This run uses the IHP SG13G2 PDK with a modified .lib file. The gates' delay, capacitance and power values were changed, so the results differ from those of the original IHP SG13G2. The other PDK files (.lef, .gds, wire RC) are unchanged.

[src/rtl/jtag_interface.sv]
// IEEE 1149.1-style TAP controller with a 5-bit IR, BYPASS, optional IDCODE and one user data register.
// Define IDCODE_EN to build the 32-bit IDCODE register; without it, reset and Test-Logic-Reset select BYPASS.
module jtag_interface #(
  parameter int          IR_WIDTH     = 5,
  parameter int          DR_WIDTH     = 16,
  parameter logic [31:0] IDCODE_VALUE = 32'h1234_5001
) (
  input  logic                TCK,
  input  logic                TMS,
  input  logic                TDI,
  output logic                TDO,
  input  logic                TRST_N,
  output logic                TDO_EN,
  output logic [DR_WIDTH-1:0] USER_DATA,
  output logic [3:0]          TAP_STATE
);

  typedef enum logic [3:0] {
    TLR    = 4'hF, RTI    = 4'hC,
    SEL_DR = 4'h7, CAP_DR = 4'h6, SH_DR = 4'h2, EX1_DR = 4'h1,
    PA_DR  = 4'h3, EX2_DR = 4'h0, UPD_DR = 4'h5,
    SEL_IR = 4'h4, CAP_IR = 4'hE, SH_IR = 4'hA, EX1_IR = 4'h9,
    PA_IR  = 4'hB, EX2_IR = 4'h8, UPD_IR = 4'hD
  } tap_state_e;

  localparam logic [IR_WIDTH-1:0] IR_USER    = IR_WIDTH'(2);
  localparam logic [IR_WIDTH-1:0] IR_CAPTURE = IR_WIDTH'(1);
`ifdef IDCODE_EN
  localparam logic [IR_WIDTH-1:0] IR_IDCODE  = IR_WIDTH'(1);
  localparam logic [IR_WIDTH-1:0] IR_RESET   = IR_IDCODE;
`else
  localparam logic [IR_WIDTH-1:0] IR_RESET   = '1;
`endif

  // A device ID with bit 0 clear would be read by a debugger as a BYPASS register.
  if (IDCODE_VALUE[0] != 1'b1) begin : g_bad_idcode
    $error("IDCODE_VALUE bit 0 must be 1");
  end

  tap_state_e          state_q, state_d;
  logic [IR_WIDTH-1:0] ir_shift_q, ir_shift_d;
  logic [IR_WIDTH-1:0] ir_q, ir_d;
  logic                bypass_q, bypass_d;
  logic [DR_WIDTH-1:0] user_shift_q, user_shift_d;
  logic [DR_WIDTH-1:0] user_data_q, user_data_d;
  logic                tdo_q, tdo_d;
  logic                tdo_en_q, tdo_en_d;
  logic                sel_user;
  logic                sel_idcode;
  logic                idcode_lsb;

  assign sel_user = (ir_q == IR_USER);

`ifdef IDCODE_EN
  logic [31:0] idcode_shift_q, idcode_shift_d;

  assign sel_idcode = (ir_q == IR_IDCODE);
  assign idcode_lsb = idcode_shift_q[0];

  always_comb begin
    idcode_shift_d = idcode_shift_q;
    if (sel_idcode && state_q == CAP_DR) idcode_shift_d = IDCODE_VALUE;
    else if (sel_idcode && state_q == SH_DR) idcode_shift_d = {TDI, idcode_shift_q[31:1]};
  end

  always_ff @(posedge TCK or negedge TRST_N) begin
    if (!TRST_N) idcode_shift_q <= '0;
    else         idcode_shift_q <= idcode_shift_d;
  end
`else
  assign sel_idcode = 1'b0;
  assign idcode_lsb = 1'b0;
`endif

  // NOTE: every always_comb output gets a default before the case, so no path can infer a latch.
  always_comb begin
    state_d = state_q;
    unique case (state_q)
      TLR:    state_d = TMS ? TLR    : RTI;
      RTI:    state_d = TMS ? SEL_DR : RTI;
      SEL_DR: state_d = TMS ? SEL_IR : CAP_DR;
      CAP_DR: state_d = TMS ? EX1_DR : SH_DR;
      SH_DR:  state_d = TMS ? EX1_DR : SH_DR;
      EX1_DR: state_d = TMS ? UPD_DR : PA_DR;
      PA_DR:  state_d = TMS ? EX2_DR : PA_DR;
      EX2_DR: state_d = TMS ? UPD_DR : SH_DR;
      UPD_DR: state_d = TMS ? SEL_DR : RTI;
      SEL_IR: state_d = TMS ? TLR    : CAP_IR;
      CAP_IR: state_d = TMS ? EX1_IR : SH_IR;
      SH_IR:  state_d = TMS ? EX1_IR : SH_IR;
      EX1_IR: state_d = TMS ? UPD_IR : PA_IR;
      PA_IR:  state_d = TMS ? EX2_IR : PA_IR;
      EX2_IR: state_d = TMS ? UPD_IR : SH_IR;
      UPD_IR: state_d = TMS ? SEL_DR : RTI;
      default: state_d = TLR;
    endcase
  end

  // Capture, shift and update act on the edge that leaves the corresponding state.
  always_comb begin
    ir_shift_d   = ir_shift_q;
    ir_d         = ir_q;
    bypass_d     = bypass_q;
    user_shift_d = user_shift_q;
    user_data_d  = user_data_q;
    unique case (state_q)
      TLR:    ir_d       = IR_RESET;
      CAP_IR: ir_shift_d = IR_CAPTURE;
      SH_IR:  ir_shift_d = {TDI, ir_shift_q[IR_WIDTH-1:1]};
      UPD_IR: ir_d       = ir_shift_q;
      CAP_DR: begin
        if (sel_user)         user_shift_d = user_data_q;
        else if (!sel_idcode) bypass_d     = 1'b0;
      end
      SH_DR: begin
        if (sel_user)         user_shift_d = {TDI, user_shift_q[DR_WIDTH-1:1]};
        else if (!sel_idcode) bypass_d     = TDI;
      end
      UPD_DR: if (sel_user) user_data_d = user_shift_q;
      default: ;
    endcase
  end

  always_comb begin
    tdo_d    = 1'b0;
    tdo_en_d = 1'b0;
    if (state_q == SH_IR) begin
      tdo_d    = ir_shift_q[0];
      tdo_en_d = 1'b1;
    end else if (state_q == SH_DR) begin
      tdo_en_d = 1'b1;
      if (sel_user)        tdo_d = user_shift_q[0];
      else if (sel_idcode) tdo_d = idcode_lsb;
      else                 tdo_d = bypass_q;
    end
  end

  // NOTE: sequential state uses non-blocking assignments so every flop samples pre-edge values.
  always_ff @(posedge TCK or negedge TRST_N) begin
    if (!TRST_N) begin
      state_q      <= TLR;
      ir_shift_q   <= '0;
      ir_q         <= IR_RESET;
      bypass_q     <= 1'b0;
      user_shift_q <= '0;
      user_data_q  <= '0;
    end else begin
      state_q      <= state_d;
      ir_shift_q   <= ir_shift_d;
      ir_q         <= ir_d;
      bypass_q     <= bypass_d;
      user_shift_q <= user_shift_d;
      user_data_q  <= user_data_d;
    end
  end

  // TDO launches on the falling edge so the external sampler sees it stable at the next rising edge.
  always_ff @(negedge TCK or negedge TRST_N) begin
    if (!TRST_N) begin
      tdo_q    <= 1'b0;
      tdo_en_q <= 1'b0;
    end else begin
      tdo_q    <= tdo_d;
      tdo_en_q <= tdo_en_d;
    end
  end

  assign TDO       = tdo_q;
  assign TDO_EN    = tdo_en_q;
  assign USER_DATA = user_data_q;
  assign TAP_STATE = state_q;

endmodule

[config.mk]
export PLATFORM = ihp-sg13g2
export DESIGN_NAME = jtag_interface
export DESIGN_NICKNAME = d
export VERILOG_FILES = /design/src/rtl/jtag_interface.sv
export SDC_FILE = /design/constraint.sdc
export NUM_CORES = 1
export LEC_CHECK = 0
export ABC_AREA = 1
export BUFFER_PORTS_ARGS = -buffer_cell sg13g2_buf_2
export CAP_MARGIN = 20
export CORE_MARGIN = 25
export CORE_UTILIZATION = 60
export DETAILED_ROUTE_END_ITERATION = 12
export HOLD_SLACK_MARGIN = 0.1
export LIB_FILES = /design/modified/sg13g2_stdcell_typ_1p20V_25C.lib
export PLACE_DENSITY = 0.9
export SLEW_MARGIN = 5
export SYNTH_ARGS = -nofsm -noshare
export SYNTH_HDL_FRONTEND = slang
export SYNTH_SLANG_ARGS = --single-unit
[constraint.sdc]
create_clock -name TCK -period 0.8 [get_ports TCK]
set_input_delay 0.08 -clock TCK [delete_from_list [all_inputs] [get_ports TCK]]
set_output_delay 0.08 -clock TCK [all_outputs]
set_load 0.01 [all_outputs]
[ihp-sg13g2_excerpts/config.mk]
# Some lines of ihp-sg13g2/config.mk
# A value set with ?= is a default, which the design's own settings replace.
export DONT_USE_CELLS += \
sg13g2_lgcp_1 \
sg13g2_sighold \
sg13g2_slgcp_1 \
sg13g2_dfrbp_2
export IO_PLACER_V ?= Metal2
export IO_PLACER_H ?= Metal3
export MIN_ROUTING_LAYER    ?= Metal2
export MAX_ROUTING_LAYER    ?= Metal5
[ihp-sg13g2_excerpts/tech.lef]
# Some lines of ihp-sg13g2/lef/sg13g2_tech.lef
LAYER Metal2
  TYPE ROUTING ;
  DIRECTION VERTICAL ;
  PITCH 0.48 ;
  WIDTH 0.20 ;
END Metal2
LAYER Metal3
  TYPE ROUTING ;
  DIRECTION HORIZONTAL ;
  PITCH 0.42 ;
  WIDTH 0.20 ;
END Metal3
LAYER Metal4
  TYPE ROUTING ;
  DIRECTION VERTICAL ;
  PITCH 0.48 ;
  WIDTH 0.20 ;
END Metal4
LAYER Metal5
  TYPE ROUTING ;
  DIRECTION HORIZONTAL ;
  PITCH 0.42 ;
  WIDTH 0.20 ;
END Metal5
# Some lines of ihp-sg13g2/lef/sg13g2_stdcell.lef
SITE CoreSite
  CLASS CORE ;
  SIZE 0.48 BY 3.78 ;
END CoreSite
[ihp-sg13g2_excerpts/setRC.tcl]
# Some lines of ihp-sg13g2/setRC.tcl
# Resistance in kohm and capacitance in pF, per um of wire. Final timing uses extracted values instead.
set_layer_rc -layer Metal2 -resistance 2.53519E-03 -capacitance 1.69121E-04
set_layer_rc -layer Metal3 -resistance 1.54329E-03 -capacitance 1.82832E-04
set_layer_rc -layer Metal4 -resistance 6.31424E-04 -capacitance 1.66454E-04
set_layer_rc -layer Metal5 -resistance 6.84051E-04 -capacitance 8.57431E-05
set_wire_rc -signal -resistance 2.07259E-03 -capacitance 1.73072E-04
set_wire_rc -clock -resistance 2.48603E-03 -capacitance 1.44812E-04
[ihp-sg13g2_excerpts/modified/cells.lib]
/* modified .lib (not the original values) */
/* Excerpt of the modified library that the flow read. Cells: for some kinds of gate, the type with
   the most total area after synthesis of run 1. The tables are samples, cut to their first index
   points. Everything else is left out. */
/* /design/modified/sg13g2_stdcell_typ_1p20V_25C.lib (modified) */
library (sg13g2_stdcell_typ_1p20V_25C) {
  delay_model : table_lookup;
  capacitive_load_unit (1,pf);
  leakage_power_unit : "1pW";
  time_unit : "1ns";
  voltage_unit : "1V";
  input_threshold_pct_fall : 50;
  input_threshold_pct_rise : 50;
  nom_voltage : 1.2;
  output_threshold_pct_fall : 50;
  output_threshold_pct_rise : 50;
  slew_lower_threshold_pct_fall : 20;
  slew_lower_threshold_pct_rise : 20;
  slew_upper_threshold_pct_fall : 80;
  slew_upper_threshold_pct_rise : 80;
  power_lut_template (POWER_7x7ds1) {
    variable_1 : input_transition_time;
    variable_2 : total_output_net_capacitance;
  }
  lu_table_template (TIMING_DELAY_7x7ds1) {
    variable_1 : input_net_transition;
    variable_2 : total_output_net_capacitance;
  }
  power_lut_template (passive_POWER_7x1ds1) {
    variable_1 : input_transition_time;
  }
  cell (sg13g2_a21oi_1) {
    area : 9.072;
    cell_leakage_power : 275.89;
    pin (Y) {
      direction : "output";
      function : "!((A1*A2)+B1)";
      timing () {
        related_pin : "A1";
        timing_sense : negative_unate;
        timing_type : combinational;
        cell_rise (TIMING_DELAY_7x7ds1) {
          index_1 ("0.0186, 0.0966");
          index_2 ("0.001, 0.0234, 0.039");
          values ( \
            "0.0248624, 0.0947126, 0.14243", \
            "0.0385033, 0.111916, 0.159858" \
          );
        }
      }
    }
    pin (A1) {
      direction : "input";
      capacitance : 0.00241114;
      rise_capacitance : 0.00238874;
      fall_capacitance : 0.00243354;
    }
    pin (A2) {
      direction : "input";
      capacitance : 0.00243959;
      rise_capacitance : 0.00247666;
      fall_capacitance : 0.00240253;
    }
    pin (B1) {
      direction : "input";
      capacitance : 0.00230263;
      rise_capacitance : 0.00235904;
      fall_capacitance : 0.00224623;
    }
  }
  cell (sg13g2_buf_8) {
    area : 23.5872;
    cell_leakage_power : 1343.82;
    pin (X) {
      direction : "output";
      function : "A";
      timing () {
        related_pin : "A";
        timing_sense : positive_unate;
        timing_type : combinational;
        cell_rise (TIMING_DELAY_7x7ds1) {
          index_1 ("0.0186, 0.0966, 0.174");
          index_2 ("0.001, 0.1872, 0.312");
          values ( \
            "0.0446963, 0.102969, 0.138062", \
            "0.0749428, 0.134156, 0.16913", \
            "0.0946208, 0.155405, 0.190304" \
          );
        }
      }
      internal_power () {
        related_pin : "A";
        rise_power (POWER_7x7ds1) {
          index_1 ("0.0186, 0.0966");
          index_2 ("0.001, 0.1872, 0.312");
          values ( \
            "0.0287867, 0.032079, 0.0322455", \
            "0.0282196, 0.0304978, 0.0312855" \
          );
        }
      }
    }
    pin (A) {
      direction : "input";
      capacitance : 0.00736657;
      rise_capacitance : 0.00748961;
      fall_capacitance : 0.00724354;
    }
  }
  cell (sg13g2_dfrbpq_1) {
    area : 48.9888;
    cell_leakage_power : 1281.4;
    pin (Q) {
      direction : "output";
      function : "IQ";
      timing () {
        related_pin : "CLK";
        timing_sense : non_unate;
        timing_type : rising_edge;
        cell_rise (TIMING_DELAY_7x7ds1) {
          index_1 ("0.0186, 0.0966, 0.174");
          index_2 ("0.001, 0.0234");
          values ( \
            "0.0984766, 0.13958", \
            "0.122146, 0.163612", \
            "0.138318, 0.179707" \
          );
        }
      }
    }
    pin (CLK) {
      direction : "input";
      capacitance : 0.00213265;
      rise_capacitance : 0.0022864;
      fall_capacitance : 0.00195328;
      internal_power () {
        rise_power (passive_POWER_7x1ds1) {
          index_1 ("0.0186, 0.0966");
          values ( \
            "0.00806416, 0.00778216" \
          );
        }
      }
    }
    pin (D) {
      direction : "input";
      capacitance : 0.00109311;
      rise_capacitance : 0.00108534;
      fall_capacitance : 0.00110088;
    }
    pin (RESET_B) {
      direction : "input";
      capacitance : 0.00391673;
      rise_capacitance : 0.00392437;
      fall_capacitance : 0.00391035;
    }
    ff (IQ,IQN) {
      clear : "RESET_B'";
      clocked_on : "CLK";
      next_state : "D";
    }
  }
  cell (sg13g2_inv_1) {
    area : 5.4432;
    cell_leakage_power : 150.578;
    pin (Y) {
      direction : "output";
      function : "!(A)";
      timing () {
        related_pin : "A";
        timing_sense : negative_unate;
        timing_type : combinational;
        cell_rise (TIMING_DELAY_7x7ds1) {
          index_1 ("0.0186, 0.0966");
          index_2 ("0.001, 0.0234, 0.039");
          values ( \
            "0.0172743, 0.0713134, 0.107635", \
            "0.0334601, 0.106998, 0.144767" \
          );
        }
      }
    }
    pin (A) {
      direction : "input";
      capacitance : 0.00215059;
      rise_capacitance : 0.0021894;
      fall_capacitance : 0.00211178;
    }
  }
  cell (sg13g2_nand2_1) {
    area : 7.2576;
    cell_leakage_power : 144.617;
    pin (Y) {
      direction : "output";
      function : "!(A*B)";
      timing () {
        related_pin : "A";
        timing_sense : negative_unate;
        timing_type : combinational;
        cell_rise (TIMING_DELAY_7x7ds1) {
          index_1 ("0.0186, 0.0966, 0.174");
          index_2 ("0.001, 0.0234");
          values ( \
            "0.0124949, 0.0477732", \
            "0.0240381, 0.0712321", \
            "0.0297986, 0.0898194" \
          );
        }
      }
      internal_power () {
        related_pin : "B";
        rise_power (POWER_7x7ds1) {
          index_1 ("0.0186, 0.0966, 0.174");
          index_2 ("0.001, 0.0234");
          values ( \
            "0.00153452, 0.00165058", \
            "0.00141451, 0.0015435", \
            "0.00150603, 0.00149498" \
          );
        }
      }
    }
    pin (A) {
      direction : "input";
      capacitance : 0.00227988;
      rise_capacitance : 0.00231284;
      fall_capacitance : 0.00224693;
    }
    pin (B) {
      direction : "input";
      capacitance : 0.00235271;
      rise_capacitance : 0.00244586;
      fall_capacitance : 0.00225956;
    }
  }
  cell (sg13g2_nor2_1) {
    area : 7.2576;
    cell_leakage_power : 135.995;
    pin (Y) {
      direction : "output";
      function : "!(A+B)";
      timing () {
        related_pin : "A";
        timing_sense : negative_unate;
        timing_type : combinational;
        cell_rise (TIMING_DELAY_7x7ds1) {
          index_1 ("0.0186, 0.0966, 0.174");
          index_2 ("0.001, 0.0234, 0.039");
          values ( \
            "0.0260077, 0.107209, 0.162872", \
            "0.0406786, 0.126505, 0.182355", \
            "0.0486502, 0.143342, 0.199904" \
          );
        }
      }
    }
    pin (A) {
      direction : "input";
      capacitance : 0.0026758;
      rise_capacitance : 0.00265072;
      fall_capacitance : 0.00270088;
    }
    pin (B) {
      direction : "input";
      capacitance : 0.00256877;
      rise_capacitance : 0.00263364;
      fall_capacitance : 0.0025039;
    }
  }
  cell (sg13g2_o21ai_1) {
    area : 9.072;
    cell_leakage_power : 244.415;
    pin (Y) {
      direction : "output";
      function : "!((A1+A2)*B1)";
      timing () {
        related_pin : "A1";
        timing_sense : negative_unate;
        timing_type : combinational;
        cell_rise (TIMING_DELAY_7x7ds1) {
          index_1 ("0.0186, 0.0966");
          index_2 ("0.001, 0.0234, 0.039");
          values ( \
            "0.0661731, 0.221391, 0.327674", \
            "0.0943948, 0.253472, 0.360035" \
          );
        }
      }
    }
    pin (A1) {
      direction : "input";
      capacitance : 0.00350641;
      rise_capacitance : 0.00360275;
      fall_capacitance : 0.00341008;
    }
    pin (A2) {
      direction : "input";
      capacitance : 0.00347422;
      rise_capacitance : 0.00366864;
      fall_capacitance : 0.00327981;
    }
    pin (B1) {
      direction : "input";
      capacitance : 0.00333802;
      rise_capacitance : 0.0034316;
      fall_capacitance : 0.00324443;
    }
  }
  cell (sg13g2_xor2_1) {
    area : 14.5152;
    cell_leakage_power : 286.466;
    pin (X) {
      direction : "output";
      function : "(A^B)";
      timing () {
        related_pin : "A";
        timing_sense : non_unate;
        timing_type : combinational;
        cell_rise (TIMING_DELAY_7x7ds1) {
          index_1 ("0.0186, 0.0966");
          index_2 ("0.001, 0.0234, 0.039");
          values ( \
            "0.0458064, 0.14872, 0.219206", \
            "0.0681249, 0.174538, 0.245253" \
          );
        }
      }
    }
    pin (A) {
      direction : "input";
      capacitance : 0.00430895;
      rise_capacitance : 0.00436024;
      fall_capacitance : 0.00425766;
    }
    pin (B) {
      direction : "input";
      capacitance : 0.00385171;
      rise_capacitance : 0.00391258;
      fall_capacitance : 0.00379084;
    }
  }
}
Results with the modified .lib:
* Use of the excerpt's cells after synthesis of run 1
** Instances and area
- dfrbpq_1 :: number 49, area of all instances 2400.5 um^2
- nand2_1 :: number 119, area of all instances 863.7 um^2
- buf_8 :: number 4, area of all instances 94.3 um^2
- a21oi_1 :: number 8, area of all instances 72.6 um^2
- inv_1 :: number 11, area of all instances 59.9 um^2
- nor2_1 :: number 7, area of all instances 50.8 um^2
- xor2_1 :: number 1, area of all instances 14.5 um^2
- o21ai_1 :: number 1, area of all instances 9.1 um^2
- types not in the excerpt (16) :: number 87, area of all instances 894.5 um^2
- all cells :: number 287, area of all instances 4459.8 um^2

Results with the modified .lib:
==> impl_results.md, run 1 <==
- Outcome: finished with violations
- Failing checks: negative setup slack
- Net Count, Synth: 291
- DRT antenna net count: 0
- Ports: 26
- Sum of routed wire segments on Metal2: 4390 um
- CTS Buf Count: 9
- Die area: 18600 um^2
- First-pass GRT wire length: 13100 um
- Post-DP HPWL: 6010 um
- Diodes inserted: 0
- Clk Latency, worst-skew pair: 0.17 ns
- Placed Cells: 335
- Top post-synthesis cells by area: dfrbpq_1 54%, nand2_1 19%, nand3_1 7.7%, nand2_2 5.9%, buf_8 2.1%
- Worst R2R Path Depth: 4
- Initial Util: 62.8%
- Clock root buffer: buf_4
- Worst setup SP type: flop
- Worst EP arrival: about 0.73 ns
- Max-slew violations: 0
- Worst reg2reg setup slack: 0.01 ns
- Die height: 136 um
- Setup TNS: -0.0166 ns
- Fin. Hold Viols: 0
- Final setup violation count: 2
- CP Capture Type: output pin
- Main combinational cell family by area after synthesis: simple AND/OR/NAND/NOR gates
- RR Endpoint: TDO
- Unrepaired setup endpoints after global routing: true
- Required @ worst endpoint: 0.72 ns
- CTS tree: done
- Max layer used: Metal5
- Post-synth top area cell: dfrbpq_1
- Initial antenna violation count: 0
- Clock sinks: 49
- Power per Cell Area: 1020 nW/um^2
- Complex-gate fraction of the synthesized area: between 3 and 4%
- Pins over their fanout limit: 0
- # rows: 22
- Actual slew at the worst max-slew pin: 0.154 ns
- WP buf/inv: 1
- Max VDD drop: 11700 uV
- Final Util: 71.2%
- Multiplexer share of the synthesized area: 0%
- Post-synthesis simple-gate area fraction: 36.2%
- Yosys warns: 1
- Post-DP Area: 4780 um^2
- Largest net degree at the start of global routing: 9
- Total global routing track utilization: 6.33%
- Worst Path Max Fanout: 1
- Crit path cell chain: buf_8
- Register area share after synthesis: 53.8%
- Initial DRC Count: about 150
- Number of max-cap violations: 0
- Seq cells post-synth: between 40 and 50
- DR WL Metal3: 3390 um
- Drt total wl: between 8000 and 9000 um
- Area Overhead vs Synth: 13.5%
- Crit path from: TDO
- Slowest CP cell: dfrbpq_1
- Worst setup margin: -0.00972 ns
- Distinct cells, synth: 24
- Core area: 7110 um^2
- Vias after detailed routing: 2107
- Metal4 routed WL: between 400 and 500 um
- Dpl ws: 0.0104 ns
- Hold Crit Class: in -> async
- Fraction of layout cells with a size suffix above 1: 22.8%
- Die W: 136 um
- Xor and xnor area share after synthesis: 0.325%
- N_taps: 0
- RR Startpoint: TAP_STATE[3]
- Clk buf depth: 2
- Via density: 5.94
- Clk slew on worst S/H paths: 0.03 ns
- Max incr delay on CP: between 0.1 and 0.15 ns
- Worst Skew: 0.00529 ns
- Synth Cell Area: 4460 um^2
- Leakage power: 308 nW
- Crit Path Class: reg -> out
- Post-synthesis cell count: 287
- Synthesized area per cell: 15.5 um^2
- Drt first pass iters: 4
- Final Power: 5.14 mW
- DRC: 0
- Slew headroom: 93.8%
- Grt total ovfl: 0
- Design Area, Final: 5060 um^2
- RD Place Congestion: 0.460
- CP top delay family: flip-flops
- Htree depth: 3
- Post-Layout Cell Count: around 360
- # nets final: 354
- Wire length per cell: about 23 um
- Top cell type's share of synthesized area: 53.8%
- Vias in the first global route: a little over 2000
- Port bufs: 25
- Worst hold slack: 0.124 ns
## worst max-delay path by stage
stage                to  cells after the start
floorplan           TDO                      7
global placement    TDO                      4
detailed placement  TDO                      6
CTS                 TDO                      1
global route        TDO                      1
finish              TDO                      1
## cell usage after synthesis (all sizes together)
master  count
nand4       1
a21o        5
a22oi       1
nand2     143
xor2        1
nor2        8
nand2b      1
inv        14
nor3        2
dfrbpq     49
nand3      38
o21ai       1
a21oi       8
buf        11
nor2b       4
## layout by cell type (no fill, tap or decap), types with 2 or more instances in the layout
cell / instances
dlygate4sd3_1: 2
a21oi_1: 8
nor2_2: 3
buf_8: 2
nand2_2: 25
dfrbpq_1: 47
dfrbpq_2: 2
buf_4: 9
nor2_1: 5
a21o_1: 5
buf_1: 32
inv_1: 10
nand3_1: 38
inv_4: 4
buf_2: 33
nor2b_1: 3
nand2_1: 118
## what timing repair did
action	CTS	global route
hold buffers	2	0
setup buffers	1	0
hold endpoints to repair	7	0
gates resized for setup	3	2
endpoints found under the setup margin	3	3
## final cells by class
type,instances,area (um^2)
flip-flops and latches,49,2400
fillers,326,2040
multi-input cells,213,1800
repair buffers,62,548
clock buffers,16,194
inverters,13,105
clock inverters,2,10.9
## layer usage
metal	GRT usage [%]	vias to the layer above
Metal5	0	-
Metal4	0.101	2
Metal3	9.21	76
Metal2	16.9	946
Metal1	-	1083
## cells by family (layout without fill, tap and decap cells)
| group | after synthesis | count (layout) |
|---|---|---|
| DFF | 49 | 49 |
| xor gates and xnor gates | 1 | 1 |
| buffers and inverters | 25 | 93 |
| and+or+nand+nor | 197 | 197 |
| AOI/OAI and AO/OA | 15 | 15 |
## power breakdown
part | internal (mW) | switching [mW]
registers | 2.82 | 0.150
logic | 0.449 | 0.789
clock network | 0.461 | 0.477
total | 3.73 | 1.42
## state kept, by name, indices dropped and copies added, names as in the netlist
register,cells
user_shift_q,16
USER_DATA,16
TAP_STATE,4
TDO,1
ir_shift_q,5
TDO_EN,1
bypass_q,1
ir_q,5
(Power assumes the default switching activity.)
==> run 2: changes to the inputs <==
- SKIP_CTS_REPAIR_TIMING: unset -> 1
Results with the modified .lib:
==> impl_results.md, run 2 (same netlist as run 1, synthesis figures left out) <==
- WP buf/inv: 2 (was 1)
- # nets final: 355 (was 354)
- Fin. Hold Viols: 0 (unchanged)
- Max-slew violations: 0 (unchanged)
- Post-DP HPWL: 6010 um (unchanged)
- Diodes inserted: 0 (unchanged)
- CP Capture Type: flop (was output pin)
- Clock root buffer: buf_4 (unchanged)
- Worst setup margin: -0.0543 ns (was -0.00972 ns)
- Largest net degree at the start of global routing: 9 (unchanged)
- Worst Path Max Fanout: 5 (was 1)
- Total global routing track utilization: 6.08% (was 6.33%)
- Core area: 7110 um^2 (unchanged)
- Worst reg2reg setup slack: -0.05 ns (was 0.01 ns)
- Outcome: finished with violations (unchanged)
- Hold Crit Class: in -> async (unchanged)
- Vias after detailed routing: 2118 (was 2107)
- RD Place Congestion: 0.460 (unchanged)
- Actual slew at the worst max-slew pin: 0.155 ns (was 0.154 ns)
- Worst setup SP type: flop (unchanged)
- Crit path cell chain: buf_1 > nand4_1 > inv_4 > nand3_1 > nand2_1 (was buf_8)
- Final Util: 71.3% (was 71.2%)
- RR Startpoint: TAP_STATE[0] (was TAP_STATE[3])
- Pins over their fanout limit: 0 (unchanged)
- Clk buf depth: 2 (unchanged)
- Wire length per cell: 23.4 um (was 23.2 um)
- Initial DRC Count: 161 (was 154)
- Post-Layout Cell Count: 356 (was 355)
- Drt first pass iters: 4 (unchanged)
- Placed Cells: 335 (unchanged)
- Die height: 136 um (unchanged)
- Clock sinks: 49 (unchanged)
- Most frequent cells in the layout: 118 x nand2_1, 47 x dfrbpq_1, 38 x nand3_1 (unchanged)
- Leakage power: 301 nW (was 308 nW)
- Die W: 136 um (unchanged)
- First-pass GRT wire length: 12700 um (was 13100 um)
- Ports: 26 (unchanged)
- Max VDD drop: 7040 uV (was 11700 uV)
- Clk slew on worst S/H paths: 0.04 ns (was 0.03 ns)
- Worst Skew: 0.00662 ns (was 0.00529 ns)
- Fraction of layout cells with a size suffix above 1: 22.5% (was 22.8%)
- Area Overhead vs Synth: 13.5% (about the same)
- RR Endpoint: TDO (unchanged)
- Clk Latency, worst-skew pair: 0.17 ns (about the same)
- Power per Cell Area: 1020 nW/um^2 (about the same)
- DRC: 0 (unchanged)
- Port bufs: 25 (unchanged)
- # rows: 22 (unchanged)
- Die area: 18600 um^2 (unchanged)
- Grt total ovfl: 0 (unchanged)
- Initial Util: 62.8% (unchanged)
- Htree depth: 3 (unchanged)
- Number of max-cap violations: 0 (unchanged)
- Vias in the first global route: 1996 (was 2037)
- N_taps: 0 (unchanged)
- Required @ worst endpoint: 0.49 ns (was 0.72 ns)
- Worst R2R Path Depth: 5 (was 4)
- Unrepaired setup endpoints after global routing: true (unchanged)
- Dpl ws: 0.0104 ns (unchanged)
- CTS Buf Count: 9 (unchanged)
- Crit Path Class: reg -> reg (was reg -> out)
- Worst hold slack: 0.121 ns (was 0.124 ns)
- Most common cell after layout, fill and taps aside: nand2_1 (unchanged)
- Worst EP arrival: 0.55 ns (was 0.73 ns)
- Drt total wl: 8340 um (was 8230 um)
- Failing checks: negative setup slack (unchanged)
- Via density: 5.95 (was 5.94)
- Final setup violation count: 3 (was 2)
- DRT antenna net count: 0 (unchanged)
- Crit path depth: 5 (was 1)
- CTS tree: done (unchanged)
- Slew headroom: 93.8% (about the same)
- CP top delay family: flip-flops (unchanged)
- Slowest CP cell: dfrbpq_2 (was dfrbpq_1)
- Initial antenna violation count: 0 (unchanged)
- Max incr delay on CP: 0.14 ns (was 0.11 ns)
- # fillers: 342 (was 326)
## run 2: changes by cell type in the layout (fill, tap and decap cells not counted), sizes merged
cell,change
buf,+1
## run 2: where the power goes
group,internal [mW],switching [mW]
combinational,0.447,0.788
sequential,2.82,0.155
clock,0.461,0.481
total,3.73,1.42
## run 2: final cells by class
class,count,area (um^2),area share (%)
flip-flops and latches,49,2400,47.5
multi-input cells,213,1790,35.4
repair buffers,63,555,11.0
clock buffers,16,194,3.83
inverters,13,105,2.08
clock inverters,2,10.9,0.215
## run 2: worst max-delay path by stage
stage,from,to,slack (ns)
6_report,TAP_STATE[0],TDO,-0.05
3_3_place_gp,TAP_STATE[3],TDO,0.03
3_5_place_dp,TAP_STATE[0],TDO,0.01
4_1_cts,TDO,TDO,-0.02
5_1_grt,TAP_STATE[0],TDO,-0.07
2_1_floorplan,TAP_STATE[1],TDO,-0.05
## run 2: metrics by stage
| step | cell area (um^2) | power, mW | TNS, ns |
|---|---|---|---|
| global route | 5060 | 5.45 | -0.155 |
| detailed placement | 4780 | 4.10 | 0 |
| finish | 5060 | 5.15 | -0.0696 |
| floorplan | 4480 | 3.69 | -0.0491 |
| CTS | 4980 | 5.04 | -0.0436 |
| global placement | 4780 | 4.04 | 0 |
## run 2: per-layer routing
layer	vias to the layer above	global-route usage, %	share of wire (%)	wire, um
Metal4	0	0	5.3	440
Metal3	76	9.13	42	3460
Metal1	1086	-	-	-
Metal5	-	0	0	0
Metal2	956	16.0	53	4430
